===== config.mk =====
export PLATFORM = asap7
export DESIGN_NAME = shift_reg_universal
export DESIGN_NICKNAME = d
export VERILOG_FILES = /design/src/rtl/shift_reg_pkg.sv /design/src/rtl/shift_reg_universal_ffd_en_cell.sv /design/src/rtl/shift_reg_universal.sv
export SDC_FILE = /design/constraint.sdc
export NUM_CORES = 1
export LEC_CHECK = 0
export BUFFER_PORTS_ARGS = -buffer_cell BUFx3_ASAP7_75t_R
export CAP_MARGIN = 10
export CORE_MARGIN = 0.5
export CORE_UTILIZATION = 40
export CORNER = BC
export DETAILED_ROUTE_END_ITERATION = 7
export PLACE_DENSITY = 0.75
export RECOVER_POWER = 50
export SLEW_MARGIN = 30
export SYNTH_ARGS = -nofsm -noshare
export SYNTH_HDL_FRONTEND = slang
export SYNTH_SLANG_ARGS = --single-unit

===== constraint.sdc =====
# times in ps, capacitances in fF
create_clock -name clk -period 126 [get_ports clk]
set_input_delay 25.2 -clock clk [delete_from_list [all_inputs] [get_ports clk]]
set_output_delay 25.2 -clock clk [all_outputs]
set_load 3 [all_outputs]

===== src/rtl/shift_reg_pkg.sv =====
// Shared types and helpers for the universal shift register.
// Holds the mode encoding, the counter-state encoding and the count-width function.
package shift_reg_pkg;

  typedef enum logic [1:0] {
    MODE_HOLD = 2'b00,
    MODE_SHR  = 2'b01,
    MODE_SHL  = 2'b10,
    MODE_LOAD = 2'b11
  } shift_mode_t;

  typedef enum logic {
    ST_COUNTING = 1'b0,
    ST_FULL     = 1'b1
  } cnt_state_t;

  function automatic int cnt_w(input int width);
    return $clog2(width + 1);
  endfunction

endpackage


===== src/rtl/shift_reg_universal_ffd_en_cell.sv =====
// One-bit D flip-flop with synchronous active-high reset, reset value and enable.
// The parent instantiates one cell per register bit and owns the next-state mux.
module ffd_en_cell #(
  parameter logic RESET_VAL = 1'b0
) (
  input  logic clk,
  input  logic reset,
  input  logic en,
  input  logic d,
  output logic q
);

  logic q_q;

  // NOTE: sequential state uses <= so every flop samples pre-edge values.
  always_ff @(posedge clk) begin
    if (reset) begin
      q_q <= RESET_VAL;
    end else if (en) begin
      q_q <= d;
    end
  end

  assign q = q_q;

endmodule


===== src/rtl/shift_reg_universal.sv =====
// WIDTH-bit universal shift register: hold, shift right/left, parallel load, shift counter.
// Optional macro SHIFT_REG_UNIVERSAL_ROTATE_EN adds a rot input for circular shifts.
module shift_reg_universal
  import shift_reg_pkg::*;
#(
  parameter int               WIDTH     = 8,
  parameter logic [WIDTH-1:0] RESET_VAL = '0
) (
  input  logic                      clk,
  input  logic                      reset,
  input  logic                      en,
  input  logic [1:0]                mode,
`ifdef SHIFT_REG_UNIVERSAL_ROTATE_EN
  input  logic                      rot,
`endif
  input  logic                      sin_r,
  input  logic                      sin_l,
  input  logic [WIDTH-1:0]          d,
  output logic [WIDTH-1:0]          q,
  output logic                      sout_r,
  output logic                      sout_l,
  output logic [cnt_w(WIDTH)-1:0]   count,
  output logic                      done
);

  localparam int              CW       = cnt_w(WIDTH);
  localparam logic [CW-1:0]   FULL_CNT = CW'(WIDTH);

  shift_mode_t    mode_e;
  cnt_state_t     cnt_state;
  logic [WIDTH-1:0] q_q, q_d;
  logic           q_en;
  logic [CW-1:0]  count_q, count_d;
  logic           done_q, done_d;
  logic           shift_in_r, shift_in_l;
  logic           is_shift;

  assign mode_e = shift_mode_t'(mode);

  // The counter FSM state is fully encoded by the count itself.
  assign cnt_state = (count_q == FULL_CNT) ? ST_FULL : ST_COUNTING;

`ifdef SHIFT_REG_UNIVERSAL_ROTATE_EN
  assign shift_in_r = rot ? q_q[0]       : sin_r;
  assign shift_in_l = rot ? q_q[WIDTH-1] : sin_l;
`else
  assign shift_in_r = sin_r;
  assign shift_in_l = sin_l;
`endif

  // NOTE: every always_comb output gets a default first so no latch is inferred.
  always_comb begin
    q_d      = q_q;
    q_en     = 1'b0;
    count_d  = count_q;
    done_d   = 1'b0;
    is_shift = 1'b0;
    if (en) begin
      case (mode_e)
        MODE_SHR: begin
          q_d      = {shift_in_r, q_q[WIDTH-1:1]};
          q_en     = 1'b1;
          is_shift = 1'b1;
        end
        MODE_SHL: begin
          q_d      = {q_q[WIDTH-2:0], shift_in_l};
          q_en     = 1'b1;
          is_shift = 1'b1;
        end
        MODE_LOAD: begin
          q_d     = d;
          q_en    = 1'b1;
          count_d = '0;
        end
        default: ;
      endcase
    end
    if (is_shift && cnt_state == ST_COUNTING) begin
      count_d = count_q + 1'b1;
      done_d  = (count_d == FULL_CNT);
    end
  end

  for (genvar i = 0; i < WIDTH; i++) begin : g_bit
    ffd_en_cell #(
      .RESET_VAL (RESET_VAL[i])
    ) u_cell (
      .clk   (clk),
      .reset (reset),
      .en    (q_en),
      .d     (q_d[i]),
      .q     (q_q[i])
    );
  end

  always_ff @(posedge clk) begin
    if (reset) begin
      count_q <= '0;
      done_q  <= 1'b0;
    end else begin
      count_q <= count_d;
      done_q  <= done_d;
    end
  end

  assign q      = q_q;
  assign sout_r = q_q[0];
  assign sout_l = q_q[WIDTH-1];
  assign count  = count_q;
  assign done   = done_q;

endmodule


==> flow_metrics.py, run 1 <==
metrics = {
    "floorplanning": {
        "num_io_pins": 30,
        "fp.dieW_um": 6.76,
        "num_rows": 21,
        "dieArea_sq_um": 45.6,
        "die_y_um": 6.76,
        "initial_core_util_pct": 41.2,
        "core-area_sq_um": 32.1,
    },
    "sta": {
        "maxSlewHeadroom_pct": 89.7,
        "setup_violations": 12,
        "finClkSkew_ps": 2.34,
        "finalHoldViolations": 0,
        "whs_ps": 5.54,
        "worst_slack_ps": -16.1,
        "rsz0062_at_grt": "yes",
        "tightest_slew_ps": 32.8,
        "fmax_ghz": 7.04,
        "drv_slew": 0,
        "fin_crit_ps": 142,
        "finalCritPeriodShare_pct": 113,
    },
    "clock_network": {
        "tritoncts": "done",
        "cts_sinks": 13,
        "clk_pin_slew_ps": 18,
        "cts_buffers": 3,
        "clk_path_buf_depth": 2,
        "clk_latency_ps": 32,
        "root_buffer": "BUFx2",
        "cts-htree-levels": 1,
    },
    "global_route": {
        "grt_usage_pct": 8.52,
        "grt_pass1_wl_um": 464,
        "grt_overflow": 0,
        "first_global_vias": 1097,
        "grt_start_max_net_pins": 14,
    },
    "synthesis": {
        "synth_top_cell_by_area": "DFFHQNx1",
        "synth_common_cells": "INVx1 (15), DFFHQNx1 (13), BUFx2 (12), NAND2x1 (12)",
        "syn_nets": 120,
        "synth_most_common_cell": "INVx1",
        "netlist.area_leader.share_pct": 28.6,
        "seq_area_frac_synth_pct": 28.6,
        "synthCells": 105,
        "synth-seq-cells": 13,
        "synthFlopType": "DFFHQNx1",
        "synth_cell_types": 24,
        "syn_area_per_cell_sq_um": 0.126,
        "synth-async-reset-ratio_pct": 0,
        "syn_area_sq_um": 13.3,
        "synth_top_cells_by_area": "DFFHQNx1 (29%), AOI221x1 (14%), NAND2x1 (7.9%), OA211x2 (7.0%), BUFx2 (6.6%)",
        "ys_warn_count": 1,
    },
    "min_path": {
        "min_delay_path_depth": 2,
        "hold_class": "primary input to flop",
    },
    "power_and_ir_drop": {
        "p_leak_nw": 13.3,
        "pwr_density_cell_nw_per_um2": 23700,
        "vdd_drop_max_uv": 13800,
    },
    "routing": {
        "vias": 1081,
        "dr.pass1.iters": 2,
        "ant_nets": 0,
        "initialDrtViolationCount": 14,
        "drc": 0,
        "viasPerCell": 5.46,
        "m3_length_um": 152,
        "wl_m4_um": 20,
        "wl_um": 277,
        "wl_m2_um": 99,
        "wire_per_inst_um": 1.40,
    },
    "placed_design": {
        "hpwl_um": 201,
        "postPlaceCellArea_sq_um": 17.5,
        "io_buffers": 29,
        "place_inst": 179,
        "place_congestion": 0.489,
        "pre_cts_slack_ps": -10.5,
    },
    "worst_setup_path": {
        "rrSetupSlack_ps": -16,
        "cp_max_fo": 3,
        "worstSetupStartpointType": "flop",
        "endpoint_kind": "flop",
        "crit_required_ps": 149,
        "path_class": "flop to flop",
        "worstPathArrival_ps": 165,
        "r2r_cells": 5,
    },
    "cells_and_area": {
        "finalNonFillerCells": 198,
        "drive_above_1_share_pct": 59.0,
        "multi_input_area_sq_um": 7.60,
        "n_antenna_cell": 0,
        "nNetsFinal": 172,
        "final_area_sq_um": 19.7,
        "area_growth_pct": 48.6,
        "fill_cells": 177,
        "regArea_sq_um": 3.79,
    },
    "outcome": {
        "violations": "setup timing",
        "outcome": "finished, violations left",
    },
    "job": {
        "maxCapViolCount": 0,
    },
}
power by group:
part	leakage, nW	switching [W]	internal [W]
Sequential	2.11	0.00000641	0.000166
Combinational	10.8	0.0000697	0.0000813
Clock	0.359	0.0000571	0.0000854
Total	13.3	0.000133	0.000333
cell type report:
| class | count | share of cell area [%] |
|---|---|---|
| multi-input combinational | 61 | 38.6 |
| timing repair buffer | 62 | 29.6 |
| sequential | 13 | 19.2 |
| tap | 42 | 6.22 |
| inverter | 16 | 4.07 |
| clock buffer | 4 | 2.29 |
layer usage:
metal  vias to the layer above  share of wire [%]  global-route usage, %
M7                           -                  0                      0
M6                           0                  0                      0
M5                           0                1.4                   2.08
M4                          13                7.2                   3.57
M3                          54                 55                   19.3
M2                         557                 36                   16.3
M1                         457                  -                      -
kinds of logic after synthesis:
| logic type | after synthesis | synth area share, % |
|---|---|---|
| DFF | 13 | 28.6 |
| xor gates and xnor gates | 1 | 1.21 |
| and+or+nand+nor | 25 | 17.8 |
| buffers and inverters | 31 | 14.5 |
| AOI/OAI and AO/OA | 34 | 36.9 |
| adders and majority gates | 1 | 0.990 |
what timing repair did:
item                       4_1_cts  5_1_grt
gates resized for setup         12        0
setup buffers                   14        4
hold buffers                     0        0
setup endpoints to repair       19       15
pin swaps                        2        2
gates cloned                     0        0
flip-flops by register name (all words and copies together), names as in the netlist:
name	flops
count	4
g_bit.u_cell.q	8
done	1
cells in the final DEF (no fill, tap or decap), drive strengths merged:
master / Yosys / layout
AO32: 1 / 1
AND2: 3 / 3
OAI21: 3 / 3
AO21: 9 / 9
OA211: 8 / 8
NAND2: 12 / 12
OR4: 1 / 1
AOI221: 9 / 9
OR3: 2 / 2
BUF: 15 / 66
DFFHQN: 13 / 13
MAJ: 1 / 1
INV: 16 / 16
NOR3: 1 / 1
AO211: 2 / 2
NOR2: 1 / 1
AO31: 1 / 1
XNOR2: 1 / 1
OAI22: 1 / 1
OR2: 5 / 5
metrics by stage:
stage | TNS (ps) | power, W | util [%]
after global placement | -69.6 | 0.000309 | 54.6
after global routing | -167 | 0.000478 | 61.3
after detailed placement | -84.4 | 0.000311 | 54.6
final | -111 | 0.000466 | 61.3
after floorplan | -41.3 | 0.000268 | -
after CTS | -109 | 0.000461 | 60.2
critical path, cell delays in order, from the launching register on:
cell	delay, ps
DFFHQNx1	44
BUFx3	19
NAND2x2	7
OR4x1	22
AO32x2	30
OAI21x1	11
worst paths after layout:
kind | start | to
setup reg to reg | count[2] | count[1]
hold / removal | en | count[0]
hold reg to reg | g_bit[4].u_cell.q | g_bit[4].u_cell.q
setup / recovery | count[2] | count[1]
(Power assumes the default switching activity.)
==> run 2, diff against run 1 <==
- SYNTH_HIERARCHICAL: default -> 1
- SYNTH_MINIMUM_KEEP_SIZE: default -> 0
==> run 2 against run 1 <==
The flow still finishes with violations (setup timing); critical path depth down 2; power down 5.8%; clock power down 32%; global-route usage about the same; utilization up 2.8 points; clock skew down 0.83 ps; cell area up 6.5%; routed wire length up 10%; via count up 17%; sequential cell count unchanged; sequential power about the same.
==> flow_metrics.py, run 2 <==
metrics = {
    "outcome": {
        "outcome": "finished, violations left",
        "violations": "setup timing",
    },
    "floorplanning": {
        "num_rows": 21,
        "num_io_pins": 30,
        "fp.dieW_um": 6.82,
        "dieArea_sq_um": 46.5,
        "initial_core_util_pct": 41.3,
        "core-area_sq_um": 32.8,
        "die_y_um": 6.82,
    },
    "cells_and_area": {
        "finalNonFillerCells": 225,
        "nNetsFinal": 199,
        "drive_above_1_share_pct": 56.3,
        "area_growth_pct": 54.9,
        "largest_register_ffs": 8,
        "n_antenna_cell": 0,
        "layout_commonest_cell": "BUFx3",
        "final_cell_mix": "BUFx3 (49), NAND2x1 (17), INVx2 (16), BUFx6f (13)",
        "fill_cells": 173,
    },
    "sta": {
        "worst_slack_ps": -10.9,
        "finalHoldViolations": 0,
        "tightest_slew_ps": 43.1,
        "finalCritPeriodShare_pct": 109,
        "fin_crit_ps": 137,
        "drv_slew": 0,
        "fmax_ghz": 7.31,
        "rsz0062_at_grt": "yes",
        "finClkSkew_ps": 1.50,
        "whs_ps": 9.98,
        "setup_violations": 22,
        "maxSlewHeadroom_pct": 86.5,
    },
    "synthesis": {
        "syn_area_sq_um": 13.5,
        "netlist.area_leader.share_pct": 28.0,
        "ys_warn_count": 40,
        "synth-async-reset-ratio_pct": 0,
        "synth_most_common_cell": "INVx1",
        "seq_area_frac_synth_pct": 28.0,
        "synthFlopType": "DFFHQNx1",
        "synthCells": 124,
        "synth_cell_types": 19,
        "synth_top_cell_by_area": "DFFHQNx1",
        "synth_common_cells": "INVx1 (24), NAND2x1 (17), DFFHQNx1 (13)",
        "syn_nets": 139,
        "synth-seq-cells": 13,
        "synth_top_cells_by_area": "DFFHQNx1 (28%), NAND2x1 (11%), AOI21x1 (10%), AOI22x1 (8.6%), AO21x1 (7.8%)",
        "syn_area_per_cell_sq_um": 0.109,
    },
    "clock_network": {
        "tritoncts": "done",
        "cts-htree-levels": 1,
        "root_buffer": "BUFx2",
        "cts_sinks": 13,
        "cts_buffers": 3,
        "clk_latency_ps": 31,
        "clk_path_buf_depth": 2,
        "clk_pin_slew_ps": 19,
    },
    "power_and_ir_drop": {
        "pwr_density_cell_nw_per_um2": 20900,
        "vdd_drop_max_uv": 11800,
        "p_leak_nw": 15.1,
    },
    "global_route": {
        "grt_overflow": 0,
        "grt_usage_pct": 8.52,
        "grt_pass1_wl_um": 479,
        "grt_start_max_net_pins": 14,
        "first_global_vias": 1192,
    },
    "routing": {
        "drc": 0,
        "viasPerCell": 5.62,
        "ant_nets": 0,
        "wl_um": 305,
        "wl_m2_um": 110,
        "wl_m4_um": 25,
        "wire_per_inst_um": 1.36,
        "m3_length_um": 154,
        "vias": 1264,
        "initialDrtViolationCount": 18,
        "dr.pass1.iters": 2,
    },
    "worst_setup_path": {
        "endpoint_kind": "primary output",
        "r2r_cells": 7,
        "crit_required_ps": 101,
        "worstSetupEndpoint": "sout_r",
        "worstSetupStartpointType": "flop",
        "rrSetupSlack_ps": -11,
        "r2r_end": "g_bit[3].u_cell/q",
        "startpoint": "g_bit[0].u_cell/q",
        "r2r-start": "g_bit[2].u_cell/q",
        "cp_max_fo": 2,
        "worstPathArrival_ps": 112,
        "path_class": "flop to primary output",
    },
    "placed_design": {
        "io_buffers": 29,
        "place_inst": 209,
        "hpwl_um": 212,
        "pre_cts_slack_ps": -22.3,
        "place_congestion": 0.470,
    },
    "min_path": {
        "hold_class": "primary input to flop",
        "min_from": "reset",
    },
    "job": {
        "maxCapViolCount": 0,
    },
}
-- run 2: area by class of cell --
class / instances / area [sq um] / area share [%]
multi-input cells: 78 / 8.00 / 38.2
inverters: 25 / 1.36 / 6.46
well taps: 42 / 1.22 / 5.84
flip-flops and latches: 13 / 3.81 / 18.1
repair buffers: 63 / 6.30 / 30.0
clock buffers: 4 / 0.292 / 1.39
-- run 2: cell families (layout without fill, tap and decap cells) --
logic type             Yosys count  after routing  synth area share [%]
AO/OA/AOI/OAI                   43             43                  36.2
buffers and inverters           33             92                  12.9
flip-flops                      13             13                  28.0
AND/OR/NAND/NOR                 35             35                  22.9
-- run 2: how the worst min path moves through the flow --
stage | end | cells past startpoint
after floorplan | g_bit[0].u_cell/q | 1
after global placement | count[3] | 2
after detailed placement | count[3] | 2
after global routing | g_bit[2].u_cell/q | 2
after CTS | g_bit[1].u_cell/q | 2
final | g_bit[2].u_cell/q | 2
-- run 2: what timing repair did --
action                                  CTS  global route
endpoints found under the setup margin   23            26
hold buffers                              0             0
pin swaps                                 9            11
gates resized for setup                  16             7
setup buffers                             7             5
-- run 2: stage by stage --
step	util (%)	setup TNS [ps]	area (sq um)	total power, W
after global placement	57.8	-208	18.9	0.000327
final	64.0	-176	21.0	0.000439
after detailed placement	57.8	-217	18.9	0.000328
after CTS	62.1	-182	20.3	0.000432
after global routing	64.0	-263	21.0	0.000451
after floorplan	-	-101	13.9	0.000275
-- run 2: report_power, final --
| group | total, W | internal [W] | switching (W) |
|---|---|---|---|
| Combinational | 0.000172 | 0.0000914 | 0.0000808 |
| Clock | 0.0000968 | 0.0000423 | 0.0000545 |
| Sequential | 0.000170 | 0.000165 | 0.00000533 |
| Total | 0.000439 | 0.000298 | 0.000141 |
-- run 2: routing by layer --
metal  share of wire [%]  GRT usage (%)  vias up
M7                     0              0        -
M5                   4.9           3.80        0
M1                     -              -      528
M6                     0              0        0
M4                   8.2           1.81       20
M3                    50           17.8       81
M2                    36           18.2      635
-- run 2: worst max-delay path, stage by stage, from the launching register on --
cell and delay, ps:
DFFHQNx1 43, INVx2 8, BUFx3 15, BUFx4f 14
==> run 3, diff against run 2 <==
- ABC_AREA: default -> 1
- PLACE_DENSITY: 0.75 -> 0.74
==> run 3 against run 2 <==
The run still ends with setup timing unresolved; via count rose by 8.7%; sequential power rose by 2%; critical path depth did not move; sequential share of layout area fell by 2.7 points.
==> flow_metrics.py, run 3 <==
metrics = {
    "global_route": {
        "grt_pass1_wl_um": 558,
        "grt_usage_pct": 8.58,
        "first_global_vias": 1401,
        "grt_start_max_net_pins": 14,
        "grt_overflow": 0,
    },
    "power_and_ir_drop": {
        "switching_share_pct": 35.7,
        "internal_power_w": 0.000326,
        "pwr_density_cell_nw_per_um2": 20600,
        "seq_power_share_pct": 34.4,
        "p_sw_w": 0.000181,
        "total_power_w": 0.000506,
        "p_leak_nw": 16.8,
        "pwr-share-clk_pct": 19.8,
        "vdd_drop_max_uv": 6330,
        "p_comb_share_pct": 45.8,
    },
    "synthesis": {
        "syn_area_sq_um": 16.1,
        "synth_common_cells": "INVx1 (37), NAND2x1 (14), DFFHQNx1 (13), NOR2x1 (13), OAI21x1 (10)",
        "synth_top_cells_by_area": "DFFHQNx1 (24%), INVx1 (10%), NOR2x2 (8.2%), NAND2x1 (7.6%), OAI21x1 (7.3%)",
        "synth-async-reset-ratio_pct": 0,
        "seq_area_frac_synth_pct": 23.6,
        "netlist.area_leader.share_pct": 23.6,
        "synthFlopType": "DFFHQNx1",
        "synth-seq-cells": 13,
        "synth_top_cell_by_area": "DFFHQNx1",
        "synthCells": 149,
        "syn_area_per_cell_sq_um": 0.108,
        "syn_nets": 164,
        "ys_warn_count": 40,
        "synth_most_common_cell": "INVx1",
        "synth_cell_types": 24,
    },
    "floorplanning": {
        "core-area_sq_um": 38.9,
        "initial_core_util_pct": 41.3,
        "dieArea_sq_um": 53.8,
        "num_io_pins": 30,
        "num_rows": 23,
        "die_y_um": 7.34,
        "fp.dieW_um": 7.34,
    },
    "sta": {
        "maxSlewHeadroom_pct": 81.7,
        "finClkSkew_ps": 1.85,
        "finalHoldViolations": 0,
        "fmax_ghz": 7.27,
        "fin_setup_tns_ps": -85.1,
        "fin_crit_ps": 138,
        "drv_slew": 0,
        "worst_slack_ps": -11.6,
        "tightest_slew_ps": 58.6,
        "finalCritPeriodShare_pct": 109,
        "setup_violations": 13,
        "rsz0062_at_grt": "yes",
    },
    "worst_setup_path": {
        "slowest_stage": "DFFHQNx1",
        "worstPathArrival_ps": 112,
        "endpoint_kind": "primary output",
        "worstSetupStartpointType": "flop",
        "path_cells": "BUFx3, INVx3, BUFx6f",
        "cp_max_fo": 3,
        "r2r_cells": 6,
        "path_class": "flop to primary output",
        "crit_required_ps": 101,
        "rrSetupSlack_ps": -8,
        "critPathMaxStageDelay_ps": 43,
    },
    "clock_network": {
        "tritoncts": "done",
        "clk_latency_ps": 32,
        "clk_pin_slew_ps": 20,
        "root_buffer": "BUFx2",
        "cts_sinks": 13,
        "cts_buffers": 3,
        "clk_path_buf_depth": 2,
        "cts-htree-levels": 1,
        "holdBufCountCts": 0,
    },
    "routing": {
        "initialDrtViolationCount": 25,
        "dr.pass1.iters": 2,
        "viasPerCell": 5.24,
        "vias": 1374,
        "drc": 0,
        "wl_um": 320,
        "ant_nets": 0,
        "wire_per_inst_um": 1.22,
    },
    "placed_design": {
        "postPlaceCellArea_sq_um": 21.8,
        "io_buffers": 29,
        "place_congestion": 0.500,
        "hpwl_um": 230,
    },
    "cells_and_area": {
        "final_area_sq_um": 24.6,
        "n_antenna_cell": 0,
        "drive_above_1_share_pct": 56.0,
        "nNetsFinal": 232,
        "area_growth_pct": 53.3,
        "layout_commonest_cell": "BUFx3",
        "largest_register_ffs": 8,
        "final_cell_mix": "BUFx3 (50), INVx1 (28), BUFx6f (18), NAND2x1 (13), DFFHQNx1 (13)",
    },
    "min_path": {
        "hold_class": "primary input to flop",
        "min_delay_path_depth": 2,
    },
    "outcome": {
        "outcome": "finished, violations left",
        "violations": "setup timing",
    },
    "job": {
        "maxCapViolCount": 0,
    },
}
[run 3: timing repair]
item,4_1_cts,5_1_grt
endpoints found under the setup margin,15,27
setup buffers,11,9
gates resized for setup,24,18
pin swaps,2,4
[run 3: kinds of logic after synthesis]
kind of cell	synth area share [%]
AO/OA/AOI/OAI	29.0
flip-flops	23.6
AND/OR/NAND/NOR	26.4
XOR/XNOR	2.99
buffers and inverters	18.0
[run 3: layout make-up]
class	instances	area (sq um)
Clock buffer	4	0.292
Fill cell	209	14.3
Inverter	47	2.52
Multi-Input combinational cell	84	9.68
Sequential cell	13	3.79
Tap cell	46	1.34
Timing Repair Buffer	68	7.00
[run 3: metrics by stage]
| step | hold WS [ps] | util, % | cells | worst slack [ps] |
|---|---|---|---|---|
| floorplan | 19.9 | - | 149 | -21.3 |
| global placement | 42.7 | 56.0 | 244 | -21.5 |
| detailed placement | 42.9 | 56.0 | 244 | -22.1 |
| CTS | 6.21 | 60.0 | 253 | -15.1 |
| global route | 5.56 | 63.3 | 262 | -15.7 |
| finish | 6.14 | 63.3 | 262 | -11.6 |
[run 3: worst max-delay path: cells and delay by family, from the launching register on]
family / cells / cell delay (ps)
flip-flops: 1 / 43
buffers and inverters: 3 / 37
[run 3: final timing paths]
kind	endpoint	from
worst max-delay path	count[0]	count[0]
worst min-delay path	count[3]	reset
worst max register to register	count[2]	count[0]
worst min register to register	count[2]	count[2]
[run 3: layer usage]
layer	vias up	wire length [um]	share of wire, %	GRT usage [%]
M1	583	-	-	-
M2	720	117	37	17.5
M3	54	172	54	19.0
M4	17	21	6.6	1.87
M5	0	9	2.8	3.02
M6	0	0	0	0
M7	-	0	0	0
[run 3: power groups by stage]
stage          Combinational, W  Clock, W  Sequential [W]
4_1_cts                0.000211  0.000101        0.000174
3_5_place_dp           0.000201         0        0.000180
5_1_grt                0.000241  0.000107        0.000174
6_report               0.000232  0.000100        0.000174
3_3_place_gp           0.000199         0        0.000180
2_1_floorplan          0.000138         0        0.000180
